===== config.mk =====
export PLATFORM = ihp-sg13g2
export DESIGN_NAME = alu_seq
export DESIGN_NICKNAME = d
export VERILOG_FILES = /design/src/rtl/alu_seq.sv
export SDC_FILE = /design/constraint.sdc
export NUM_CORES = 1
export LEC_CHECK = 0
export BUFFER_PORTS_ARGS = -buffer_cell sg13g2_buf_2
export CAP_MARGIN = 10
export CORE_UTILIZATION = 53
export DETAILED_ROUTE_END_ITERATION = 8
export PLACE_DENSITY = 0.77
export SYNTH_ARGS = -nofsm -noshare
export SYNTH_HDL_FRONTEND = slang
export SYNTH_SLANG_ARGS = --single-unit

===== constraint.sdc =====
create_clock -name clk -period 2.3 [get_ports clk]
set_input_delay 0.23 -clock clk [delete_from_list [all_inputs] [get_ports clk]]
set_output_delay 0.23 -clock clk [all_outputs]
set_load 0.1 [all_outputs]

===== src/rtl/alu_seq.sv =====
// ---------------------------------------------------------------------------
// alu_seq : clocked, parametrised ALU with a start/busy/done handshake.
//
// It executes the four single-step ops (FWD, ADD, AND, OR), plus iterative
// shift-left-logical, shift-right-arithmetic and shift-add multiply. The
// control unit raises start for one cycle and stalls while busy is high.
// result, zero and error change only on the edge that raises done.
//
// Parameters
//   WIDTH  : operand/result width, a power of two and at least 2
//
// Ports
//   clk     in   rising-edge clock
//   reset   in   synchronous, active-high; aborts any op in flight
//   start   in   request; data1/data2/select are sampled while idle
//   data1   in   operand 1 (value to shift, multiplicand)
//   data2   in   operand 2, or the shift amount in its low SHW bits
//   select  in   opcode
//   result  out  registered result
//   zero    out  registered, high when result is zero
//   busy    out  high while an op is executing
//   done    out  one-cycle pulse on the cycle the result is updated
//   error   out  registered, high when the last op used the reserved code
// ---------------------------------------------------------------------------
module alu_seq #(
    parameter int WIDTH = 8
) (
    input  logic             clk,
    input  logic             reset,
    input  logic             start,
    input  logic [WIDTH-1:0] data1,
    input  logic [WIDTH-1:0] data2,
    input  logic [2:0]       select,
    output logic [WIDTH-1:0] result,
    output logic             zero,
    output logic             busy,
    output logic             done,
    output logic             error
);

    localparam int SHW = $clog2(WIDTH);
    localparam int CW  = SHW + 1;

    localparam logic [2:0] OP_FWD = 3'b000;
    localparam logic [2:0] OP_ADD = 3'b001;
    localparam logic [2:0] OP_AND = 3'b010;
    localparam logic [2:0] OP_OR  = 3'b011;
    localparam logic [2:0] OP_SLL = 3'b100;
    localparam logic [2:0] OP_SRA = 3'b101;
    localparam logic [2:0] OP_MUL = 3'b110;

    typedef enum logic [0:0] {
        IDLE = 1'b0,
        EXEC = 1'b1
    } stateT;

    stateT            state, stateNext;
    logic [CW-1:0]    cnt, cntNext;
    logic [2:0]       opReg, opNext;
    logic [WIDTH-1:0] aReg, aNext;
    logic [WIDTH-1:0] bReg, bNext;
    logic [WIDTH-1:0] accReg, accNext;
    logic [WIDTH-1:0] resultNext;
    logic             zeroNext, errorNext, doneNext;
    logic [WIDTH-1:0] stepVal;
    logic [WIDTH-1:0] finalVal;
    logic [CW-1:0]    startLat;

    // One iteration of the iterative units. A shift by zero still spends
    // one cycle in EXEC, so the step is suppressed when the latched amount
    // is zero and the accumulator keeps the unshifted operand. The multiply
    // adds the shifted multiplicand whenever the current multiplier LSB is 1.
    always_comb begin
        stepVal = accReg;
        case (opReg)
            OP_SLL: begin
                if (bReg[SHW-1:0] != '0) begin
                    stepVal = accReg << 1;
                end
            end
            OP_SRA: begin
                if (bReg[SHW-1:0] != '0) begin
                    stepVal = {accReg[WIDTH-1], accReg[WIDTH-1:1]};
                end
            end
            OP_MUL: begin
                if (bReg[0]) begin
                    stepVal = accReg + aReg;
                end
            end
            default: begin
                stepVal = accReg;
            end
        endcase
    end

    // The value written to result on the finishing edge. The iterative ops
    // take the accumulator after its last step; the reserved code yields 0.
    always_comb begin
        finalVal = '0;
        case (opReg)
            OP_FWD:                 finalVal = bReg;
            OP_ADD:                 finalVal = aReg + bReg;
            OP_AND:                 finalVal = aReg & bReg;
            OP_OR:                  finalVal = aReg | bReg;
            OP_SLL, OP_SRA, OP_MUL: finalVal = stepVal;
            default:                finalVal = '0;
        endcase
    end

    // Cycle count for a newly requested op. ADD takes two cycles, the
    // multiply one per multiplier bit, a shift one per bit position moved
    // (a shift by zero still takes one), and everything else a single cycle.
    always_comb begin
        startLat = CW'(1);
        case (select)
            OP_ADD: startLat = CW'(2);
            OP_SLL, OP_SRA: begin
                if (data2[SHW-1:0] != '0) begin
                    startLat = {1'b0, data2[SHW-1:0]};
                end
            end
            OP_MUL: startLat = CW'(WIDTH);
            default: startLat = CW'(1);
        endcase
    end

    // Next-state and output logic. In IDLE a start latches the operands and
    // loads the counter. In EXEC the counter steps down once per cycle, and
    // the cycle where it holds 1 is the last: that edge returns to IDLE and
    // publishes result/zero/error together with the done pulse.
    always_comb begin
        stateNext  = state;
        cntNext    = cnt;
        opNext     = opReg;
        aNext      = aReg;
        bNext      = bReg;
        accNext    = accReg;
        resultNext = result;
        zeroNext   = zero;
        errorNext  = error;
        doneNext   = 1'b0;
        busy       = (state == EXEC);
        case (state)
            IDLE: begin
                if (start) begin
                    stateNext = EXEC;
                    opNext    = select;
                    aNext     = data1;
                    bNext     = data2;
                    accNext   = (select == OP_MUL) ? '0 : data1;
                    cntNext   = startLat;
                end
            end
            EXEC: begin
                accNext = stepVal;
                if (opReg == OP_MUL) begin
                    aNext = aReg << 1;
                    bNext = bReg >> 1;
                end
                cntNext = cnt - CW'(1);
                if (cnt == CW'(1)) begin
                    stateNext  = IDLE;
                    resultNext = finalVal;
                    zeroNext   = (finalVal == '0);
                    errorNext  = (opReg == 3'b111);
                    doneNext   = 1'b1;
                end
            end
            default: begin
                stateNext = IDLE;
            end
        endcase
    end

    // State and datapath registers. Reset wins over everything else and
    // throws away an op in flight without pulsing done.
    always_ff @(posedge clk) begin
        if (reset) begin
            state  <= IDLE;
            cnt    <= '0;
            opReg  <= '0;
            aReg   <= '0;
            bReg   <= '0;
            accReg <= '0;
            result <= '0;
            zero   <= 1'b1;
            error  <= 1'b0;
            done   <= 1'b0;
        end else begin
            state  <= stateNext;
            cnt    <= cntNext;
            opReg  <= opNext;
            aReg   <= aNext;
            bReg   <= bNext;
            accReg <= accNext;
            result <= resultNext;
            zero   <= zeroNext;
            error  <= errorNext;
            done   <= doneNext;
        end
    end

endmodule


======== Yosys cells after proc, flatten, opt, wreduce, memory -nomap -nowiden ========
Cells that the tools add are included.
Widths: inputs -> output; s select.
word-level totals
  bits in registers ....................... 43
  input bits .............................. 22
  output and inout port bits .............. 12
  logic and storage cells ................. 62
cells by class
  add/sub/neg operators ................... 3
  eq/ne operators ......................... 14
  muxes and demuxes ....................... 22
  bitwise logic cells ..................... 3
  reductions and logical operators ........ 10
operators with widths
  operator             count
  $mux 8               8
  $pmux 8 s2           3
  $pmux 8 s5           1
  $pmux 8 s3           1
  $eq 3x3->1 const B   7
  $add 8x8->8          2
  $pmux 4 s3           1
  $and 8x8->8          1
  $logic_not 8->1      1
  $or 8x8->8           1
  $pmux 4 s2           1
  $mux 7               1
  $eq 3x1->1 const B   2
  $eq 3x2->1 const B   2
  $reduce_and 2->1     3
  $reduce_bool 3->1    2
  $eq 4x1->1 const B   1
  $mux 4               1
  $reduce_or 2->1      2
  $sub 4x1->4 const B  1
  $logic_not 3->1      1
  $mux 1               3
  $mux 3               1
  $reduce_or 3->1      1
  other kinds (4)      4

======== Logic depth before layout (Yosys ltp) ========
Gate-level depths: netlist (run 1).
  word-level depth ........................ 5
  mapped depth ............................ 11
  gate-level depth less buffers ........... 8

======== Worst setup path after synthesis (run 1) ========
OpenSTA, ideal clock, no wires.
  path kind ............................... reg-to-reg
  start point ............................. register state (netlist: busy)
  end point ............................... register zero
  library setup time ...................... 0.129 ns
  data arrival time ....................... 1.609 ns
  data required time ...................... 2.171 ns
  path slack .............................. 0.562 ns
  cell stages (with the launch flop) ...... 10
  path buffers ............................ 2
  clock period less this slack ............ 1.738 ns
  path through ............................ dfrbpq_1 -> buf_1 -> nand2_1 -> or4_2 -> buf_4 -> nor4_2 -> nand4_1 -> nor4_1 -> nand4_1 -> o21ai_1
between the ends
  word-level cells in the longest chain between the ends .. 1
ends and longest elaborated chain
  element                     RTL line  source
  from (decl)                 57        stateT state, stateNext;
  from (signal assigned)      191       state <= stateNext;
  $reduce_and 2->1 (no line)  -
  to (signal assigned)        198       zero <= zeroNext;
  to (decl)                   35        output logic zero,
Every way passes these cells.
A chain may end at the register's enable or synchronous reset.

======== Worst setup path after layout (run 1) ========
  start point ............................. register aReg[2]
  end point ............................... register zero
between the ends
  word-level cells in the longest chain between the ends .. 5
  elaborated cells between the ends (all ways) .. 8
  those cells by class .................... add/sub (2); mux (3); bitwise (2); reduce/logical (1)
ends and longest elaborated chain
  element                 RTL line  source
  from (decl)             60        logic [WIDTH-1:0] aReg, aNext;
  from (signal assigned)  194       aReg <= aNext;
  $add 8x8->8             88        stepVal = accReg + aReg;
  $mux 8                  87        if (bReg[0]) begin
  $pmux 8 s3              75        case (opReg)
  $pmux 8 s5 *            101       case (opReg)
  $logic_not 8->1 *       165       zeroNext = (finalVal == '0);
Every way passes the cells marked *; elsewhere a longest branch is shown, timed or not.

==> results of run 1 <==
[metal layers]
| metal | vias to the layer above | GRT usage | share of wire |
|---|---|---|---|
| Metal2 | 1947 | 0.2531 | 0.46 |
| Metal4 | 7 | 0.01079 | 0.11 |
| Metal5 | - | 0 | 0.0021 |
| Metal1 | 2168 | - | - |
| Metal3 | 296 | 0.1472 | 0.43 |
[power groups by stage]
stage | Combinational [mW] | Sequential (mW) | Clock (mW)
final | 0.451 | 1.13 | 0.346
after global routing | 0.499 | 1.13 | 0.392
after CTS | 0.442 | 1.12 | 0.356
after detailed placement | 0.441 | 1.14 | 0
after global placement | 0.430 | 1.14 | 0
after floorplan | 0.369 | 1.14 | 0
[logic make-up (layout without fill, tap and decap cells)]
| logic type | count (synthesis) | after routing | share of synthesized area |
|---|---|---|---|
| AOI/OAI and AO/OA | 168 | 168 | 0.2352 |
| xor gates and xnor gates | 3 | 3 | 0.005932 |
| buffers and inverters | 84 | 120 | 0.1224 |
| DFF | 43 | 43 | 0.2870 |
| muxes | 8 | 8 | 0.01977 |
| other | 1 | 43 | 0.0009887 |
| and+or+nand+nor | 273 | 273 | 0.3288 |
[area by class of cell]
| type | instances | area share |
|---|---|---|
| Clock inverter | 5 | 0.003534 |
| Sequential cell | 43 | 0.2736 |
| Timing Repair Buffer | 82 | 0.08577 |
| Clock buffer | 9 | 0.01697 |
| Multi-Input combinational cell | 452 | 0.5622 |
| Tie cell | 43 | 0.04053 |
| Inverter | 24 | 0.01744 |
[cells in the final DEF, fill, tap and decap left out, types with 2 or more instances in the layout]
cell,instances
a221oi_1,22
nand4_1,7
nor3_2,2
and4_1,6
tiehi,43
nor2b_1,7
xnor2_1,2
buf_1,46
mux2_1,8
and3_1,5
nand2_1,64
or3_1,6
a21oi_1,56
nor3_1,23
nand3_1,21
nor4_1,7
buf_4,9
a21o_1,12
and2_1,17
inv_1,27
inv_2,2
nor2_1,71
nand2b_1,13
or4_1,3
nand3b_1,5
dfrbpq_1,43
buf_2,36
or2_1,9
o21ai_1,58
a22oi_1,19
[final timing paths]
path / end / slack, ps / cells past startpoint / from
setup / recovery: zero / 370 / 9 / aReg[2]
hold / removal: aReg[7] / 180 / 2 / reset
setup reg to reg: zero / 370 / 9 / aReg[2]
hold reg to reg: result[2] / 320 / 2 / result[2]
[registers in the layout, indices dropped and copies added (netlist names), 3 cells and up]
signal	count
result	8
cnt	4
opReg	3
aReg	8
bReg	8
accReg	8
[per-stage QoR]
stage | hold WS (ps) | util | cell area [µm²] | worst slack, ps
finish | 175.3 | 0.5798 | 7700 | 368.7
global route | 150.7 | 0.5798 | 7700 | 158.7
CTS | 159.9 | 0.5798 | 7700 | 385.0
detailed placement | 301.4 | 0.5679 | 7542 | 411.6
global placement | 285.6 | 0.5679 | 7542 | 504.5
floorplan | 321.0 | - | 7646 | 562.3
[worst max-delay path, stage by stage, from the launching register on]
cell	delay (ps)
dfrbpq_1	260
buf_1	190
nand2_1	170
o21ai_1	220
a21o_1	210
and4_1	160
a22oi_1	90
nor4_1	210
nand4_1	170
o21ai_1	100
==> results.yml, run 1 <==
run_status:
  status: "finished clean"
cells_and_area:
  layoutNonFillerInstCount: 658
  nets: 677
  antennaDiodeCount: 0
  drive_above_1_share: 0.08663
  fillers: 791
  multi_input_area_mm2: 0.004329
  syn_to_final_growth_pct: 4.894
  register_area_mm2: 0.002107
synth:
  synth.distinct_cells: 41
  synthTopCellsByCount: "71 x nor2_1, 64 x nand2_1, 58 x o21ai_1"
  yosysMostFrequentCell: "nor2_1"
  synth_top_area_frac: 0.2870
  syn_avg_cell_area_um2: 12.66
  ys.flop_type: "dfrbpq_1"
  ys_warn_count: 1
  synth_seq_area_share: 0.2870
  synth_seq_cells: 43
  mappedNetlistArea_mm2: 0.007341
  ys_top_cells_by_area: "dfrbpq_1 29%, o21ai_1 7.2%, nor2_1 7.0%"
  yosysTopAreaCell: "dfrbpq_1"
  syn_inst: 580
power_and_ir_drop:
  p_leak_nw: 369.9
  p_seq_frac: 0.586
  p_sw_mw: 0.5437
  switching_share: 0.2827
  powerDensity_mw_per_mm2: 249.7
  finalPower_mw: 1.923
  internal-power_mw: 1.379
  ir_worst_vdd_mv: 3.040
  p_clk_frac: 0.180
  p_comb_frac: 0.234
floorplanning:
  die_area_mm2: 0.02331
  die_h_um: 152.7
  row_count: 30
  core_region_area_mm2: 0.01328
  dieWidth_um: 152.7
  ios: 34
  tap_cells: 0
  start_util: 0.5527
clock_tree:
  clockBufferDepth: 2
  clkSlewWorstSetupHoldPaths_ps: 60
  cts_buffers: 9
  cts_setup_buffers: 0
  clkLatencyLatePin_ps: 250
  cts_sinks: 43
  cts-root-buf: "buf_4"
  cts_max_level: 3
  cts.repair.resized: 0
  ctsHoldBuffers: 0
  cts_tree: "built"
timing:
  max_slew_margin: 0.7688
  slew_violations: 0
  fmax_mhz: 517.8
  drv_fanout: 0
  hold_violations: 0
  rsz0062_at_grt: "false"
  timing.final.crit_share: 0.8397
  tns_ps: 0
  finalSetupViolCount: 0
  tightest_slew_ps: 579.8
  fin_skew_ps: 17.92
  layout_min_cycle_time_ps: 1931
global_route:
  grt_pass1_vias: 4253
  antenna_found_initial: 0
  grtUsageTotal: 0.09917
  grt-ovfl-total: 0
  grt_max_degree: 9
  grt_pass1_wl_um: 26940
drt:
  dr.pass1.iters: 4
  routed-wl-metal4_um: 1887
  via_count: 4418
  drtIter0Drc: 404
  remaining_drc_errors: 0
  wl_um: 16790
  wl_per_cell_um: 25.51
  ant_nets: 0
  wl_metal2_um: 7718
  via_per_inst: 6.714
  wl_metal3_um: 7145
placed_design:
  place_inst: 644
  hpwlAfterDp_um: 13200
  place_congestion: 0.5542
  io_buffers: 33
flow_run:
  maxCapViolations: 0
worst_setup_path:
  required_ps: 2400
  cp_max_fo: 8
  critPathCaptureType: "flop"
  crit_path_start_kind: "flop"
  path_class: "reg2reg"
  crit_arrival_ps: 2040
hold_path:
  hold_class: "in2reg"
(Power assumes the default switching activity.)
==> inputs of run 2 (changes only) <==
Settings changed: PLACE_DENSITY 0.77 to 0.8.
Clock period 2.3 ns to 1.7 ns, I/O delays scaled along.
==> run 2 against run 1 <==
  * Global-route usage up 0.15 points
  * Worst hold slack worse by 60 ps
  * Largest cell class unchanged
  * Sequential cell count unchanged
  * Critical path type unchanged
  * Non-clock buffer count up 53
  * Total power up 40%
  * Clock-buffer cell count unchanged
  * Sequential share of layout area down 1.5 points
  * Highest routed layer unchanged
  * Combinational power up 52%
  * Worst setup slack worse by 370 ps
  * Via count up 7.4%
  * Clock power up 34%
  * Routed wire length up 6.5%
==> results.yml, run 2 (same netlist as run 1, synthesis figures left out) <==
run_status:
  status: "finished clean"
timing:
  finalSetupViolCount: 0
  fin_skew_ps: 14.03
  timing.final.crit_share: 0.9989
  drv_fanout: 0
  tightest_slew_ps: 473.4
  slew_violations: 0
  hold_violations: 0
  layout_min_cycle_time_ps: 1698
  fmax_mhz: 588.9
  max_slew_margin: 0.8112
  hold_ws_ps: 114.8
cells_and_area:
  final_common_cell: "buf_1"
  finish.instance_area_mm2: 0.008237
  syn_to_final_growth_pct: 12.21
  nets: 730
  drive_above_1_share: 0.1252
  final_cell_mix: "86 x buf_1, 69 x nor2_1, 62 x nand2_1"
  antennaDiodeCount: 0
placed_design:
  dpl_cell_area_mm2: 0.007845
  place_congestion: 0.5239
  hpwlAfterDp_um: 13620
  io_buffers: 33
worst_setup_path:
  cp_slowest_cell: "nand4_1"
  ff2ff_path_depth: 9
  path_class: "reg2reg"
  cp_max_fo: 7
  critical-path-max-stage-delay_ps: 260
  required_ps: 1800
  crit_arrival_ps: 1800
  cp_common_cell: "o21ai_1"
  cp_cell_sequence: "a22oi_1, buf_1, o21ai_1, a221oi_1, o21ai_1, nand4_1, nor4_2, nand4_1, o21ai_1"
  critPathCaptureType: "flop"
  crit_path_start_kind: "flop"
clock_tree:
  clkLatencyLatePin_ps: 240
  cts_buffers: 9
  cts-root-buf: "buf_4"
  cts_sinks: 43
  cts_tree: "built"
  clkSlewWorstSetupHoldPaths_ps: 50
  cts_max_level: 3
  clockBufferDepth: 2
drt:
  dr.pass1.iters: 5
  wl_per_cell_um: 25.15
  ant_nets: 0
  wl_metal3_um: 7634
  routed-wl-metal4_um: 1679
  wl_um: 17880
  wl_metal2_um: 8462
  via_per_inst: 6.674
  drtIter0Drc: 427
  via_count: 4745
  remaining_drc_errors: 0
floorplanning:
  ios: 34
  dieWidth_um: 152.7
  die_area_mm2: 0.02331
  tap_cells: 0
  start_util: 0.5527
  die_h_um: 152.7
  core_region_area_mm2: 0.01328
  row_count: 30
global_route:
  grt_pass1_wl_um: 27510
  antenna_found_initial: 0
  grt_max_degree: 9
  grt_pass1_vias: 4392
  grt-ovfl-total: 0
  grtUsageTotal: 0.1007
power_and_ir_drop:
  p_leak_nw: 345.9
  ir_worst_vdd_mv: 3.597
  finalPower_mw: 2.684
  powerDensity_mw_per_mm2: 325.8
hold_path:
  worstHoldPathCells: 2
  hold_class: "in2reg"
flow_run:
  maxCapViolations: 0
## run 2: path summary, 6_finish.rpt
| kind | from | end | slack [ps] |
|---|---|---|---|
| min | reset | done | 110 |
| max | bReg[0] | zero | 2 |
| max reg2reg | bReg[0] | zero | 2 |
| min reg2reg | error | error | 300 |
## run 2: metrics by stage
stage          TNS, ps    util  setup WS [ps]  cells
3_5_place_dp    -73.84  0.5907         -39.84    678
3_3_place_gp         0  0.5902          60.92    677
5_1_grt         -287.4  0.6202         -86.30    711
6_report             0  0.6202          1.825    711
2_1_floorplan        0       -          123.2    622
4_1_cts              0  0.6037          2.364    693
## run 2: final cells by class
| cell class | instances | area [µm²] |
|---|---|---|
| repair buffers | 135 | 1143 |
| flip-flops and latches | 43 | 2126 |
| clock inverters | 5 | 27.22 |
| clock buffers | 9 | 130.6 |
| tie cells | 43 | 312.1 |
| fillers | 766 | 5044 |
| inverters | 24 | 134.3 |
| multi-input cells | 452 | 4364 |
## run 2: power by group
| group | switching (mW) | internal (mW) |
|---|---|---|
| Clock | 0.258 | 0.204 |
| Combinational | 0.430 | 0.256 |
| Sequential | 0.0729 | 1.46 |
| Total | 0.761 | 1.92 |
## run 2: metal layers
layer / share of wire / vias up / GRT usage
Metal5: 0.0059 / - / 0
Metal4: 0.094 / 17 / 0.007457
Metal3: 0.43 / 299 / 0.1572
Metal2: 0.47 / 2138 / 0.2504
Metal1: - / 2291 / -
## run 2: repair_timing
item | CTS | global route
pin swaps | 1 | 23
hold buffers | 0 | 0
resized for setup | 0 | 27
endpoints found under the setup margin | 2 | 14
setup buffers | 1 | 18
## run 2: worst max-delay path: cells and delay by family (launching register included)
family                 cells  cell delay, ps
and+or+nand+nor            3             560
buffers and inverters      1             120
AOI/OAI and AO/OA          5             670
DFF                        1             230
